### src/rtl/uart_pkg.sv
// Shared constants for the UART timing engine: counter mode and direction encodings.
package uart_pkg;

  localparam logic MODE_WRAP    = 1'b0;
  localparam logic MODE_ONESHOT = 1'b1;

  localparam logic DIR_DOWN     = 1'b0;
  localparam logic DIR_UP       = 1'b1;

endpackage

### src/rtl/tick_counter_prescaler.sv
// Programmable prescaler: pre_cnt runs 0..div_val while enabled and raises a
// combinational tick on the terminal cycle. clr restarts the period at 0.
module tick_prescaler
  import uart_pkg::*;
#(
  parameter int PRE_WIDTH = 8
) (
  input  logic                 clk,
  input  logic                 hard_rst,
  input  logic                 clr,
  input  logic                 en,
  input  logic [PRE_WIDTH-1:0] div_val,
  output logic                 tick
);

  localparam logic [PRE_WIDTH-1:0] PRE_ONE = PRE_WIDTH'(1);

  logic [PRE_WIDTH-1:0] pre_cnt;
  logic                 pre_hit;

  // Equality compare only: if div_val is lowered below pre_cnt the count
  // rolls through all-ones before it can match again.
  always_comb begin
    pre_hit = (pre_cnt == div_val);
    tick    = en && pre_hit;
  end

  // Period counter; holds while disabled so the tick phase survives en gaps.
  always_ff @(posedge clk or posedge hard_rst) begin
    if (hard_rst) begin
      pre_cnt <= '0;
    end else if (clr) begin
      pre_cnt <= '0;
    end else if (en) begin
      if (pre_hit) pre_cnt <= '0;
      else         pre_cnt <= pre_cnt + PRE_ONE;
    end
  end

endmodule

### src/rtl/tick_counter.sv
// Timing engine for the UART FSMDs: prescaled tick drives an up/down main
// counter with parallel load, wrap or one-shot mode, a one-cycle terminal-count
// pulse and a sticky done flag.
module tick_counter
  import uart_pkg::*;
#(
  parameter int WIDTH     = 4,
  parameter int PRE_WIDTH = 8
) (
  input  logic                 clk,
  input  logic                 hard_rst,
  input  logic                 soft_rst,
  input  logic                 en,
  input  logic                 load,
  input  logic [WIDTH-1:0]     load_val,
  input  logic                 up_dn,
  input  logic                 mode,
  input  logic [PRE_WIDTH-1:0] div_val,
  input  logic [WIDTH-1:0]     end_val,
  output logic [WIDTH-1:0]     cnt_out,
  output logic                 tick,
  output logic                 tc,
  output logic                 done
);

  localparam logic [WIDTH-1:0] CNT_ONE = WIDTH'(1);

  logic pre_en;
  logic pre_clr;
  logic at_term;

  // A finished one-shot freezes the prescaler as well, so tick stays low.
  assign pre_en  = en && !done;
  assign pre_clr = soft_rst || load;

  tick_prescaler #(
    .PRE_WIDTH (PRE_WIDTH)
  ) u_prescaler (
    .clk      (clk),
    .hard_rst (hard_rst),
    .clr      (pre_clr),
    .en       (pre_en),
    .div_val  (div_val),
    .tick     (tick)
  );

  // Terminal position depends on direction: end_val going up, zero going down.
  always_comb begin
    if (up_dn == DIR_UP) at_term = (cnt_out == end_val);
    else                 at_term = (cnt_out == '0);
  end

  // Main counter, terminal pulse and sticky done; soft_rst beats load beats count.
  always_ff @(posedge clk or posedge hard_rst) begin
    if (hard_rst) begin
      cnt_out <= '0;
      tc      <= 1'b0;
      done    <= 1'b0;
    end else if (soft_rst) begin
      cnt_out <= '0;
      tc      <= 1'b0;
      done    <= 1'b0;
    end else if (load) begin
      cnt_out <= load_val;
      tc      <= 1'b0;
      done    <= 1'b0;
    end else begin
      tc <= 1'b0;
      if (tick) begin
        if (at_term) begin
          tc <= 1'b1;
          if (mode == MODE_ONESHOT) begin
            done <= 1'b1;
          end else if (up_dn == DIR_UP) begin
            cnt_out <= '0;
          end else begin
            cnt_out <= end_val;
          end
        end else if (up_dn == DIR_UP) begin
          cnt_out <= cnt_out + CNT_ONE;
        end else begin
          cnt_out <= cnt_out - CNT_ONE;
        end
      end
    end
  end

endmodule
### config.mk
export PLATFORM = asap7
export DESIGN_NAME = tick_counter
export DESIGN_NICKNAME = d
export VERILOG_FILES = /design/src/rtl/uart_pkg.sv /design/src/rtl/tick_counter_prescaler.sv /design/src/rtl/tick_counter.sv
export SDC_FILE = /design/constraint.sdc
export NUM_CORES = 1
export LEC_CHECK = 0
export ABC_AREA = 1
export BUFFER_PORTS_ARGS = -buffer_cell BUFx3_ASAP7_75t_R
export CAP_MARGIN = 10
export CORE_MARGIN = 1
export CORE_UTILIZATION = 45
export CORNER = TC
export DETAILED_ROUTE_END_ITERATION = 16
export HOLD_SLACK_MARGIN = 15.0
export PLACE_DENSITY = 0.68
export SETUP_SLACK_MARGIN = 20.0
export SYNTH_ARGS = -nofsm -noshare
export SYNTH_HDL_FRONTEND = slang
export SYNTH_SLANG_ARGS = --single-unit
### constraint.sdc
# times in ps, capacitances in fF
create_clock -name clk -period 785 [get_ports clk]
set_clock_uncertainty 15 [all_clocks]
set_input_delay 78.5 -clock clk [delete_from_list [all_inputs] [get_ports clk]]
set_output_delay 78.5 -clock clk [all_outputs]
set_load 2 [all_outputs]
# Word-level counts from Yosys, hierarchy flattened

Cells that the tools add are included.

Bits in registers: 14
Latch bits: 0
Memory bits (writable): 0
ROM bits: 0
Input bits: 23
Output and inout bits: 7
Memories: 0

$add $sub $neg: 3
Multiply operators: 0
Div/mod/pow operators: 0
Magnitude comparators: 0
Equality and inequality tests: 3
Shifts and indexed selects: 0
Multiplexer cells: 20
Bitwise operators: 0
Reductions and logical operators: 11

Operator list:

| cell                | number |
|---|---|
| $mux 4              | 7 |
| $mux 8              | 3 |
| $mux 1              | 10 |
| $reduce_bool 3->1   | 3 |
| $add 8x1->8 const B | 1 |
| $eq 8x8->1          | 1 |
| $add 4x1->4 const B | 1 |
| $eq 4x4->1          | 1 |
| $logic_not 4->1     | 1 |
| $ne 4x4->1 const B  | 1 |
| $sub 4x1->4 const B | 1 |
| $reduce_and 3->1    | 1 |
| $logic_and 1x1->1   | 2 |
| $reduce_and 2->1    | 1 |
| $reduce_bool 2->1   | 1 |
| $logic_not 1->1     | 1 |
| $logic_or 1x1->1    | 1 |

# Depth between registers and ports, before layout

Gate-level depths: netlist (run 1).

Depth after elaboration: 6
Mapped depth: 11
Depth with buffers taken out: 10

# Cells and area by module

From an unflattened synthesis (run 1), not the netlist that was laid out.

Cells, all modules: 152
Area total of the unflattened synthesis: 20.077 um2

Modules (own cells, without submodules):

| module         | instances | cells each | area each (um2) | seq. area each (um2) |
|---|---|---|---|---|
| tick_counter   | 1         | 82         | 10.352          | 2.274 |
| tick_prescaler | 1         | 70         | 9.725           | 3.033 |

# Least setup slack after synthesis (run 1)

Ideal clock, no wire load.

Path kind: register to register
From: reg cnt_out[3]
To: reg cnt_out[2]
Library setup time: 26.8 ps
Arrival: 243.9 ps
Setup slack: 499.3 ps
Stages on the path, launching flop included: 9
Path buffers: 0
Clock period less this slack: 285.7 ps
Cell sequence: DFFASRHQNx1 > XNOR2x1 > NOR2x2 > INVx2 > OAI21x1 > NAND2x2 > AOI21x1 > NAND2x1 > OAI21x1

Word-level cells in the longest chain between the ends: 6
Elaborated cells on any way between the ends: 9

RTL lines:

| what                                          | RTL line                               | RTL |
|---|---|---|
| from (decl)                                   | tick_counter.sv:20                     | `output logic [WIDTH-1:0] cnt_out,` |
| from (signal assigned)                        | tick_counter.sv:64                     | `cnt_out <= load_val;` |
| from (signal assigned)                        | tick_counter.sv:77                     | `cnt_out <= end_val;` |
| from (signal assigned)                        | tick_counter.sv:80                     | `cnt_out <= cnt_out + CNT_ONE;` |
| $eq 4x4->1 or $logic_not 4->1 (tied branches) | tick_counter.sv:49, tick_counter.sv:50 |  |
| $mux 1 *                                      | tick_counter.sv:49                     | `if (up_dn == DIR_UP) at_term = (cnt_out == end_val);` |
| $mux 4                                        | tick_counter.sv:70                     | `if (at_term) begin` |
| $mux 4                                        | tick_counter.sv:69                     | `if (tick) begin` |
| $mux 4                                        | tick_counter.sv:63                     | `end else if (load) begin` |
| $mux 4                                        | tick_counter.sv:59                     | `end else if (soft_rst) begin` |

Every way passes the cells marked *; elsewhere a longest branch is shown, timed or not. The select of a mux whose other input is x is not followed.
A chain may end at the register's enable or synchronous reset.

# Worst setup path in the final report (run 1)

From: reg u_prescaler.pre_cnt[4]
To: out tick

Word-level cells in the longest chain between the ends: 2

RTL lines:

| what                   | RTL line                     | RTL |
|---|---|---|
| from (decl)            | tick_counter_prescaler.sv:18 | `logic [PRE_WIDTH-1:0] pre_cnt;` |
| from (signal assigned) | tick_counter_prescaler.sv:36 | `else pre_cnt <= pre_cnt + PRE_ONE;` |
| $eq 8x8->1             | tick_counter_prescaler.sv:24 | `pre_hit = (pre_cnt == div_val);` |
| $logic_and 1x1->1      | tick_counter_prescaler.sv:25 | `tick = en && pre_hit;` |
| to (decl)              | tick_counter.sv:21           | `output logic tick,` |

No other way between the ends.

==> results of run 1 <==
-- metrics by stage --
step / hold WS, ps / worst slack (ps) / cells / area [sq um] / utilization, %
4_1_cts: 41.8 / 440 / 254 / 25.3 / 57.8
3_3_place_gp: 64.8 / 478 / 250 / 24.9 / 56.9
6_report: 41.3 / 441 / 254 / 25.3 / 57.8
5_1_grt: 43.6 / 431 / 254 / 25.3 / 57.8
3_5_place_dp: 66.4 / 474 / 250 / 24.9 / 56.9
2_1_floorplan: 61.9 / 499 / 176 / 21.5 / -
-- worst paths after layout --
kind / endpoint / slack (ps) / startpoint / cells after the start
worst min-delay path: u_prescaler.pre_cnt[5]$_DFFE_PP0P_ / 41 / hard_rst / 2
min in group clk: cnt_out[1]$_DFFE_PP0P_ / 51 / load_val[1] / 4
worst max register to register: cnt_out[0]$_DFFE_PP0P_ / 481 / cnt_out[2]$_DFFE_PP0P_ / 7
worst max-delay path: tick / 441 / u_prescaler.pre_cnt[4]$_DFFE_PP0P_ / 7
worst min register to register: u_prescaler.pre_cnt[7]$_DFFE_PP0P_ / 65 / u_prescaler.pre_cnt[7]$_DFFE_PP0P_ / 3
max in group asynchronous: done$_DFFE_PP0P_ / 688 / hard_rst / 2
-- logic make-up after synthesis --
| logic type | Yosys count | synth area share [%] |
|---|---|---|
| adders and majority gates | 1 | 0.974 |
| and+or+nand+nor | 62 | 31.5 |
| DFF | 14 | 25.3 |
| xor gates and xnor gates | 17 | 13.3 |
| AOI/OAI and AO/OA | 33 | 18.2 |
| buffers and inverters | 35 | 10.5 |
| other | 1 | 0.209 |
-- layout make-up --
cell class | count | area [sq um] | area share, %
Clock buffer | 4 | 0.394 | 1.56
Inverter | 32 | 1.65 | 6.51
Multi-Input combinational cell | 113 | 13.4 | 53.0
Sequential cell | 14 | 5.31 | 21.0
Tap cell | 48 | 1.40 | 5.53
Tie cell | 14 | 0.612 | 2.42
Timing Repair Buffer | 29 | 2.54 | 10.0
-- synth_stat cells (all sizes together) (3+ instances only) --
cell type / instances
AO21: 4
XNOR2: 4
INV: 32
BUF: 3
AOI21: 12
NAND3: 5
DFFASRHQN: 14
OAI21: 10
NOR2: 12
XOR2: 13
OA21: 3
AND2: 6
AND3: 6
NAND2: 30
-- power groups by stage --
stage               combinational [mW]  clock (mW)  sequential (mW)
floorplan                       0.0229           0           0.0160
global placement                0.0282           0           0.0162
detailed placement              0.0285           0           0.0162
CTS                             0.0286      0.0156           0.0158
global route                    0.0300      0.0160           0.0159
finish                          0.0285      0.0153           0.0158
-- state kept, by name, summed over array words and instances (netlist names) --
| name | cells |
|---|---|
| cnt_out | 4 |
| done | 1 |
| tc | 1 |
| u_prescaler.pre_cnt | 8 |
-- metal layers --
layer | routed length [um] | vias up | global-route usage (%)
M1 | - | 567 | -
M2 | 148 | 792 | 14.5
M3 | 177 | 64 | 13.0
M4 | 29 | 18 | 2.24
M5 | 16 | 0 | 1.73
M6 | 0 | 0 | 0
M7 | 0 | - | 0
==> run summary, run 1 <==
TritonCTS built the clock tree. On the worst path, the slowest cell contributes a delay of 72 ps. For this run, the top clock speed supported by timing is 2910 MHz. Cell family contributing the most delay on the critical path: flip-flops. The tools report the total inserted antenna cells as 0. The tools report the via count of the first global-routing pass as 1443.

Setup repair after global routing left no endpoint under its margin. For this design the top-level I/O count stands at 30. The detailed-route wire length per cell works out to 1.46 um. The library cells used most frequently in the layout, excluding fill and tap cells, are BUFx3_ASAP7_75t_R (29), NAND2x1_ASAP7_75t_R (23), INVx1_ASAP7_75t_R (21), DFFASRHQNx1_ASAP7_75t_R (14), TIEHIx1_ASAP7_75t_R (14). The clock drives 14 sinks. The startpoint type of the worst setup path is a register. Count of buffers from port buffering: 29. The fraction of layout instances using a drive strength above 1 came out at 38.3%. The tools report the part of the total power dissipated in the clock network as 25.6%. In this run the worst path has a maximum fanout of 4. The final wirelength is 372 um, and the core footprint is 43.7 sq um. The tools report the data arrival time of the worst path as 251 ps. The logs give 0 for the total grt overflow and 34.6 uW for the cell internal power dissipation.

After detailed routing, the number of remaining DRC violations is 0. The data required time at the worst endpoint was 692 ps; the vertical die dimension was 8.82 um. The critical path buffer and inverter count came out at 3. Hold repair after CTS inserted 0 buffers. The number of clock buffers added by TritonCTS is 3. The most numerous cell on the critical path was INVx1_ASAP7_75t_R. Total of warnings raised by yosys: 1. Measured against its own limit, the worst slew margin works out to 62.8%. Power after layout: 59.5 uW. The type of the most critical hold path was in -> async. Synthesis inferred 14 register bits.

Counting the fill cells in the layout gives 255. The cell count after synthesis came out at 163. The maximum number of pins on one net before global-route repair was 15. The run gives 1441 as the total number of vias. The slowest stage of the critical path is the DFFASRHQNx1_ASAP7_75t_R cell. The largest total area in the synthesized netlist belongs to DFFASRHQNx1_ASAP7_75t_R. VDD sags by at most 417 uV. The horizontal extent of the die came out at 8.82 um. In the final design database the tool counted 231 nets. The number of slew-limit violations in the final report is 0. The mapped netlist covers 21.0 sq um. Sequential cells were found to cover 25.3% of the synthesized design area. Gates resized during post-CTS repair numbered 0.

The analysis attributes to cell leakage a power of 17.8 nW. In this run, flip-flops and latches consume 26.6% of the power. In this run the clock root is driven by a BUFx2_ASAP7_75t_R. After synthesis, the cell types taking the most area are DFFASRHQNx1_ASAP7_75t_R (25%), NAND2x1_ASAP7_75t_R (9.6%), XOR2x2_ASAP7_75t_R (8.4%), AOI21x1_ASAP7_75t_R (6.7%), OAI21x1_ASAP7_75t_R (5.6%).

The switching share of power works out to 41.9%. The final-report hold violation count was 0; the power share of the combinational group was 47.8%. The final-layout setup total negative slack is 0 ps. The critical path is of the reg -> out type. Dividing total power by cell area gives a power density of 2350 mW/mm^2.

The count of nets left with antenna violations once routing finished came out at 0. The tools report the later-pin clock latency in the skew report as 43 ps. The congestion estimate from routability-driven global placement came to 0.518. The first global-routing pass estimated 653 um of wire. The number of levels the H-tree was split into is 1, and the max-cap violation count is 0. Row generation in the floorplan step produced 24 rows.

The number of unique standard cell types used by synthesis is 30, and the post-route fraction of the period consumed by the critical path is 43.8%. For the pin with the worst max-slew slack, the measured transition is 119 ps. The mean area per synthesized cell was 0.129 sq um; the number of DRC markers in iteration 0 was 31. The kind of capture point of the worst setup path is a primary output. Compared with the post-synthesis result, the final layout area differs by 20.7%. Setup-violating endpoint count in the final report: 0. The run gives 6.49% as the overall global routing resource usage. For this run, the detailed router's first-pass iteration total came to 2.

The initial utilization of the core area, before any placement, comes to 47.9%. Summed over all nets, the half-perimeter wirelength after detailed placement is 323 um. The register clock-pin slew on the reported worst setup and hold paths works out to 26 ps. The library cell used most frequently in the layout, excluding fill and tap cells, is BUFx3_ASAP7_75t_R. The die area is 77.8 sq um. The buffer levels on the longest clock path was 2; the routed via count divided by cell count was 5.67. Among all flip-flop cells after synthesis, the most frequent one is DFFASRHQNx1_ASAP7_75t_R. The share of async-settable or async-resettable flops after synthesis works out to 100%. The number of setup buffers added after CTS is 0. For this design the total switching power over the nets is 24.9 uW. The shortest period the worst path allows was 344 ps; the fraction of post-synthesis cell area in the top cell type by area was 25.3%. The critical path goes through INVx1 > OA22x2 > NAND2x1 > NOR2x1 > NAND3x1 > INVx1 > BUFx3.

The flow ran to the end, and the final reports show no timing, DRC or antenna violations.
Power figures use the tool's default switching activity.
==> inputs of run 2 (changes only) <==
PLACE_DENSITY = 0.71   (was 0.68)
clock period = 300 ps   (was 785 ps; I/O delays follow)
==> run 2 against run 1 <==
  * Combinational power grew to 3.0 times the previous value
  * Final area up 11%
  * Hold slack worse by 21 ps
  * Non-clock buffer count rose by 32
  * Critical path depth unchanged
  * Via count rose by 11%
  * Flip-flop and latch count did not move
  * Critical path type unchanged
  * Sequential share of layout area fell by 2.1 points
  * Utilization increased by 6.4 points
  * Die area is the same
==> run summary, run 2 (synthesis results as in run 1) <==
Leaving out fill and tap cells, the most frequent cell in the layout is BUFx3_ASAP7_75t_R. The number of slew-limit violations in the final report was 0 (unchanged). Walking the worst path, the cells encountered are BUFx3 > OA22x2 > NAND2x1 > NOR2x1 > NAND3x1 > INVx1 > BUFx3. The slew at the pin closest to its max-slew limit was 128 ps (+8.85 ps); the number of primary I/O pins was 30 (unchanged). The run gives 3440 MHz as the achievable clock frequency. The horizontal extent of the die works out to 8.82 um (unchanged). The tools report the first-pass iteration count of the detailed router as 4 (+2). The flip-flop count of the largest register, all copies and words added was 8 (unchanged); the detailed-route wire length per cell was 1.40 um (-4.5%). The tools report the net count of the finished layout as 263 (+14%).

The cell family contributing the most delay on the critical path was flip-flops. The run gives 331 um (+2.5%) as the final HPWL from detailed placement. The delay contributed by the slowest stage of the critical path was 71 ps (about the same). The final-report hold violation count came out at 0 (unchanged).

The max-cap violation count was 0 (unchanged); the data required time at the worst endpoint was 255 ps (-436 ps). The setup-violating endpoint count in the final report was 0 (unchanged). The count of buffers from port buffering came out at 29 (unchanged).

Number of levels the H-tree was split into: 1 (unchanged). The worst setup path is of the reg -> out kind. Final wirelength: 400 um (+7.5%). The register clock-pin slew on the reported worst setup and hold paths is 27 ps (about the same).

The die area came out at 77.8 sq um (unchanged). The routed via count divided by cell count works out to 5.59 (-1.5%). The tree is rooted in a BUFx2_ASAP7_75t_R.

Counting stages on the worst path, the most repeated cell is BUFx3_ASAP7_75t_R. The vertical die dimension is 8.82 um (unchanged), and the maximum VDD drop is 1580 uV (+280%). The weighted congestion reported at the end of routability-driven placement was 0.495 (-4.6%). The flow ran to the end, and the final reports show no timing, DRC or antenna violations.

For the buffer levels on the longest clock path, the log shows 2 (unchanged). Critical path buffer and inverter count: 3 (unchanged). The fraction of layout instances using a drive strength above 1 came out at 48.3% (+10 points). The tools report the number of CTS-inserted buffers as 3 (unchanged). The maximum fanout along the worst path is 3 (-1), and the total inserted antenna cells is 0 (unchanged).

The reported leakage power was 22.3 nW (+25%); the total routed wire length on the M2 layer was 142 um (-4.1%). For the final-layout setup total negative slack, the log shows 0 ps (unchanged). The tools report the total grt overflow as 0 (unchanged).

The core footprint came out at 43.7 sq um (unchanged). For the number of DRC markers in iteration 0, the log shows 13 (-58%). The routed length on M3 is 201 um (+14%).

The via count of the first global-routing pass came out at 1626 (+13%). The logs give 0 (unchanged) for the DRC violations left and 24 (unchanged) for the cell row count. Power per standard cell area: 5920 mW/mm^2 (+150%). For this design, the slowest cell found on the critical path is DFFASRHQNx1_ASAP7_75t_R.

The detailed-routed wire length on M4 is 30 um (+3.4%), and the initial core utilization is 47.9% (unchanged). The worst hold slack is 19.9 ps (-21.3 ps), and the later-pin clock latency in the skew report is 43 ps (about the same). Of the available clock period, the critical path in the final layout requires 96.8%. The count of clock tree sinks came out at 14 (unchanged). The tools report the number of placed cells counting well taps as 257 (+2.8%). The type of the most critical hold path was in -> reg.

The data arrival time of the worst path was 245 ps (-5 ps). The shortest period the worst path allows works out to 290 ps. The register with the most flip-flops in the final layout is u_prescaler.pre_cnt. From synthesis to final layout, the design area changed by 34.2%. Setup repair after global routing could not meet its margin everywhere. The kind of capture point of the worst setup path is a primary output. The run gives 668 um (+2.3%) as the wire length of the first global-routing pass. The normalized max-slew margin is 60.0% (-2.8 points).

The final cell count without fillers was 286 (+13%); the total number of vias was 1599 (+11%). The largest registers in the layout are u_prescaler.pre_cnt: 8 flops, cnt_out: 4 flops. The startpoint type of the worst setup path is a register. The library cells used most frequently in the layout, excluding fill and tap cells, are BUFx3_ASAP7_75t_R (49), NAND2x1_ASAP7_75t_R (21), INVx1_ASAP7_75t_R (20), BUFx2_ASAP7_75t_R (15). The remaining number of nets flagged by the antenna check after routing was 0 (unchanged). The overall global routing resource usage is 6.66% (+0.17 points). The maximum number of pins on one net before global-route repair came out at 15 (unchanged). TritonCTS built the clock tree.
run 2: changes by cell type in the layout (fill, tap and decap cells not counted):
cell / change
BUFx2_ASAP7_75t_R: +12
BUFx3_ASAP7_75t_R: +20
INVx1_ASAP7_75t_R: -1
INVx2_ASAP7_75t_R: +1
NAND2x1_ASAP7_75t_R: -2
NAND2x2_ASAP7_75t_R: +2
NOR2x1_ASAP7_75t_R: -1
NOR2x2_ASAP7_75t_R: +1
run 2: what timing repair did:
item,CTS,global route
pin swaps,8,14
resized for setup,2,2
hold endpoints to repair,18,1
hold buffers,11,1
setup endpoints to repair,5,6
setup buffers,8,5
run 2: through the flow:
step                      util [%]  area [sq um]  total power [mW]  worst slack (ps)
after floorplan                  -          21.5             0.102              14.3
after global placement        58.3          25.5             0.119              12.3
after detailed placement      58.3          25.5             0.119              9.99
after CTS                     62.8          27.5             0.166              3.33
after global routing          64.3          28.1             0.173            -0.479
final                         64.3          28.1             0.167              9.55
run 2: power by group:
part	internal [mW]	switching [mW]	total, mW
logic	0.0412	0.0456	0.0868
clock network	0.0214	0.0186	0.0400
registers	0.0358	0.00381	0.0396
run 2: worst paths after layout:
check                                                   start                                  to  slack (ps)  depth (start not counted)
max                        u_prescaler.pre_cnt[2]$_DFFE_PP0P_                                tick          10                          7
min                                               load_val[3]              cnt_out[3]$_DFFE_PP0P_          20                          5
max reg2reg                u_prescaler.pre_cnt[2]$_DFFE_PP0P_              cnt_out[1]$_DFFE_PP0P_          17                          9
min reg2reg                u_prescaler.pre_cnt[7]$_DFFE_PP0P_  u_prescaler.pre_cnt[7]$_DFFE_PP0P_          66                          3
max in group asynchronous                            hard_rst                        tc$_DFF_PP0_         212                          4
min in group asynchronous                            hard_rst  u_prescaler.pre_cnt[7]$_DFFE_PP0P_          30                          4
run 2: routing by layer:
metal	share of wire [%]	vias up	track usage, %
M1	-	631	-
M2	36	863	13.9
M3	50	80	14.0
M4	7.5	25	2.02
M5	6.3	0	2.28
M6	0	0	0
M7	0	-	0
run 2: worst register-to-register path: cells and delay by family, from the launching register on:
family | cells | stage delay [ps]
xor+xnor | 1 | 26
flops | 1 | 71
buf+inv | 2 | 40
compound gates | 2 | 39
simple gates | 4 | 74
run 2: cell type report:
cell class,instances,area (sq um)
Multi-Input combinational cell,113,13.6
Sequential cell,14,5.31
Inverter,32,1.66
Clock buffer,4,0.394
Timing Repair Buffer,61,5.16
Fill cell,246,15.6
Tie cell,14,0.612
Tap cell,48,1.40
==> inputs of run 3 (changes only) <==
REMOVE_ABC_BUFFERS = 1   (was unset)
==> run 3 against run 2 <==
  * Non-clock buffer count down 1
  * Hold slack better by 0.50 ps
  * Via count down 3.4%
  * Combinational power up 2%
  * Sequential power down 3%
  * Count of clock-buffer cells in the layout down 1
  * First-iteration DRC count up 23%
  * Register-to-register slack about the same
  * Critical path depth up 1
  * Critical path type is now reg -> reg
  * Critical endpoint is now cnt_out[1]$_DFFE_PP0P_
  * Largest power group unchanged
==> run summary, run 3 (synthesis results as in run 1) <==
Maximum fanout along the worst path: 5 (+2). The tools report the end of the worst register-to-register path as cnt_out[1]$_DFFE_PP0P_. The final-layout setup total negative slack is 0 ps (unchanged), and the vertical die dimension is 8.82 um (unchanged).

The proportion of power drawn by flip-flops and latches came out at 24.9% (+1.1 points). The post-route fraction of the period consumed by the critical path works out to 93.9% (-2.9 points). The number of DRC markers in iteration 0 was 16 (+3); the fraction of layout instances using a drive strength above 1 was 47.5% (-0.86 points). Type of the most critical hold path: in -> reg.

The register-to-register setup slack came out at 18 ps (about the same). In this run the critical register-to-register path is launched from cnt_out[3]$_DFFE_PP0P_. The number of slew-limit violations in the final report came out at 0 (unchanged).

For the DRC violations left, the log shows 0 (unchanged). The core footprint came out at 43.7 sq um (unchanged). The run gives 0.549 (+11%) as the weighted congestion reported at the end of routability-driven placement. Routed via count divided by cell count: 5.44 (-2.8%). The cell internal power dissipation came out at 87.4 uW (-11%). The logs give 1 (unchanged) for the number of levels the H-tree was split into and 262 (-0.38%) for the net count of the finished layout. Maximum VDD drop: 1510 uV (-4.1%). The critical path launch point was cnt_out[3]$_DFFE_PP0P_. The root buffer cell chosen for the clock tree is BUFx2_ASAP7_75t_R.

The worst hold path begins at soft_rst. The power share of the combinational group is 57.3% (+5.1 points), and the power after layout is 154 uW (-7.5%). For the normalized max-slew margin, the log shows 62.8% (+2.9 points). The first-pass iteration count of the detailed router is 4 (unchanged).

The data arrival time of the worst path was 293 ps (+48 ps); the achievable clock frequency was 3550 MHz (+3.1%). The critical path is of the reg -> reg type. The initial core utilization is 47.9% (unchanged), and the count of buffers from port buffering is 29 (unchanged). The most critical setup path has its endpoint at cnt_out[1]$_DFFE_PP0P_. The power per standard cell area was 5530 mW/mm^2 (-6.7%). The later-pin clock latency in the skew report came out at 42 ps (-2 ps). The logs give 0 (unchanged) for the total inserted antenna cells and 0 (unchanged) for the remaining number of nets flagged by the antenna check after routing. The final wirelength is 398 um (-0.50%).

The horizontal extent of the die was 8.82 um (unchanged). The area overhead of the layout relative to synthesis is 33.1%. The maximum number of pins on one net before global-route repair came out at 15 (unchanged). Setup repair after global routing could not meet its margin everywhere.

TritonCTS built the clock tree. The tools report the data required time at the worst endpoint as 311 ps (+56 ps). Ranked by flip-flop count, first place goes to u_prescaler.pre_cnt.

For the overall global routing resource usage, the log shows 6.63% (-0.028 points). The wire length of the first global-routing pass came out at 662 um (-0.90%). The total grt overflow was 0 (unchanged); the number of CTS-inserted buffers was 3 (unchanged). The shortest period the worst path allows was 282 ps (-8.66 ps).

The cell row count is 24 (unchanged), and the slew at the pin closest to its max-slew limit is 119 ps (-9.14 ps). The top cell types in the final layout, fill and taps aside, are BUFx3_ASAP7_75t_R (49), NAND2x1_ASAP7_75t_R (22), INVx1_ASAP7_75t_R (20), DFFASRHQNx1_ASAP7_75t_R (14), TIEHIx1_ASAP7_75t_R (14). The largest registers in the layout are u_prescaler.pre_cnt: 8 flops, cnt_out: 4 flops. The tools report the final-report hold violation count as 0 (unchanged).

Kind of capture point of the worst setup path: a register. The reported leakage power is 22.2 nW (-0.32%), and the die area is 77.8 sq um (unchanged). For the net switching component of the power, the log shows 66.6 uW (-2.2%). Detailed-route wire length per cell: 1.40 um (+0.20%). The run gives 17.8% (-6.2 points) as the part of the total power dissipated in the clock network.

The register clock-pin slew on the reported worst setup and hold paths works out to 25 ps (-3 ps). The tools report the max-cap violation count as 0 (unchanged). The run gives 339 um (+2.3%) as the final HPWL from detailed placement. Startpoint type of the worst setup path: a register.

The worst hold slack was 20.4 ps (+0.498 ps); the buffer levels on the longest clock path was 2 (unchanged). The number of primary I/O pins was 30 (unchanged). The via count of the first global-routing pass was 1546 (-4.9%); the setup-violating endpoint count in the final report was 0 (unchanged). The flip-flop count of the largest register, all copies and words added is 8 (unchanged), and the switching share of power is 43.2% (+2.3 points). The leading cell type in the layout, fill and taps excluded was BUFx3_ASAP7_75t_R.

The flow ran to the end, and the final reports show no timing, DRC or antenna violations. The count of clock tree sinks was 14 (unchanged). The total number of vias was 1544 (-3.4%). The number of cells on the worst reg-to-reg path was 8 (-1).
==> run 3: changes by cell type in the layout (fill, tap and decap cells not counted) <==
cell and delta:
BUFx2_ASAP7_75t_R -2, BUFx6f_ASAP7_75t_R +1, BUFx8_ASAP7_75t_R -1, NAND2x1_ASAP7_75t_R +1, NAND2x2_ASAP7_75t_R -1
==> run 3: critical path: stages (launching register included) <==
cell and delay, ps:
DFFASRHQNx1_ASAP7_75t_R 84, XNOR2x1_ASAP7_75t_R 36, NOR2x2_ASAP7_75t_R 20, INVx2_ASAP7_75t_R 10, OAI21x1_ASAP7_75t_R 25, BUFx3_ASAP7_75t_R 33, AOI21x1_ASAP7_75t_R 14, AOI21x1_ASAP7_75t_R 13
OAI21x1_ASAP7_75t_R 15
==> run 3: layout make-up <==
class,instances,area [sq um]
Inverter,32,1.66
Tap cell,48,1.40
Tie cell,14,0.612
Multi-Input combinational cell,113,13.5
Fill cell,237,15.9
Timing Repair Buffer,60,5.16
Sequential cell,14,5.31
Clock buffer,3,0.219
==> run 3: repair_timing <==
item	in CTS	in global routing
setup endpoints to repair	5	6
setup buffers	10	5
gates cloned	0	0
gates resized for setup	1	2
endpoints found under the hold margin	18	0
pin swaps	9	6
hold buffers	10	0
==> run 3: layer usage <==
metal  wire length [um]  GRT usage [%]
M6                    0              0
M2                  139           13.1
M3                  211           14.8
M7                    0              0
M4                   23           1.33
M5                   23           2.73
==> run 3: worst min-delay path by stage <==
stage / end / slack [ps] / depth (start not counted)
2_1_floorplan: cnt_out[0]$_DFFE_PP0P_ / 23 / 1
3_3_place_gp: u_prescaler.pre_cnt[7]$_DFFE_PP0P_ / 45 / 2
3_5_place_dp: u_prescaler.pre_cnt[7]$_DFFE_PP0P_ / 46 / 2
4_1_cts: cnt_out[2]$_DFFE_PP0P_ / 20 / 4
5_1_grt: cnt_out[2]$_DFFE_PP0P_ / 22 / 5
6_report: cnt_out[2]$_DFFE_PP0P_ / 20 / 4
==> run 3: through the flow <==
stage | instances | util (%) | cell area, sq um | worst slack (ps)
finish | 284 | 63.7 | 27.9 | 18.2
global route | 284 | 63.7 | 27.9 | 10.3
CTS | 279 | 62.5 | 27.3 | 17.3
detailed placement | 256 | 58.1 | 25.4 | 7.50
global placement | 256 | 58.1 | 25.4 | 11.9
floorplan | 173 | - | 21.0 | 14.3
==> run 3: power groups by stage <==
stage	sequential (mW)	combinational (mW)	clock, mW
5_1_grt	0.0385	0.0922	0.0292
3_3_place_gp	0.0413	0.0780	0
4_1_cts	0.0383	0.0874	0.0279
6_report	0.0384	0.0883	0.0274
3_5_place_dp	0.0415	0.0790	0
2_1_floorplan	0.0419	0.0574	0
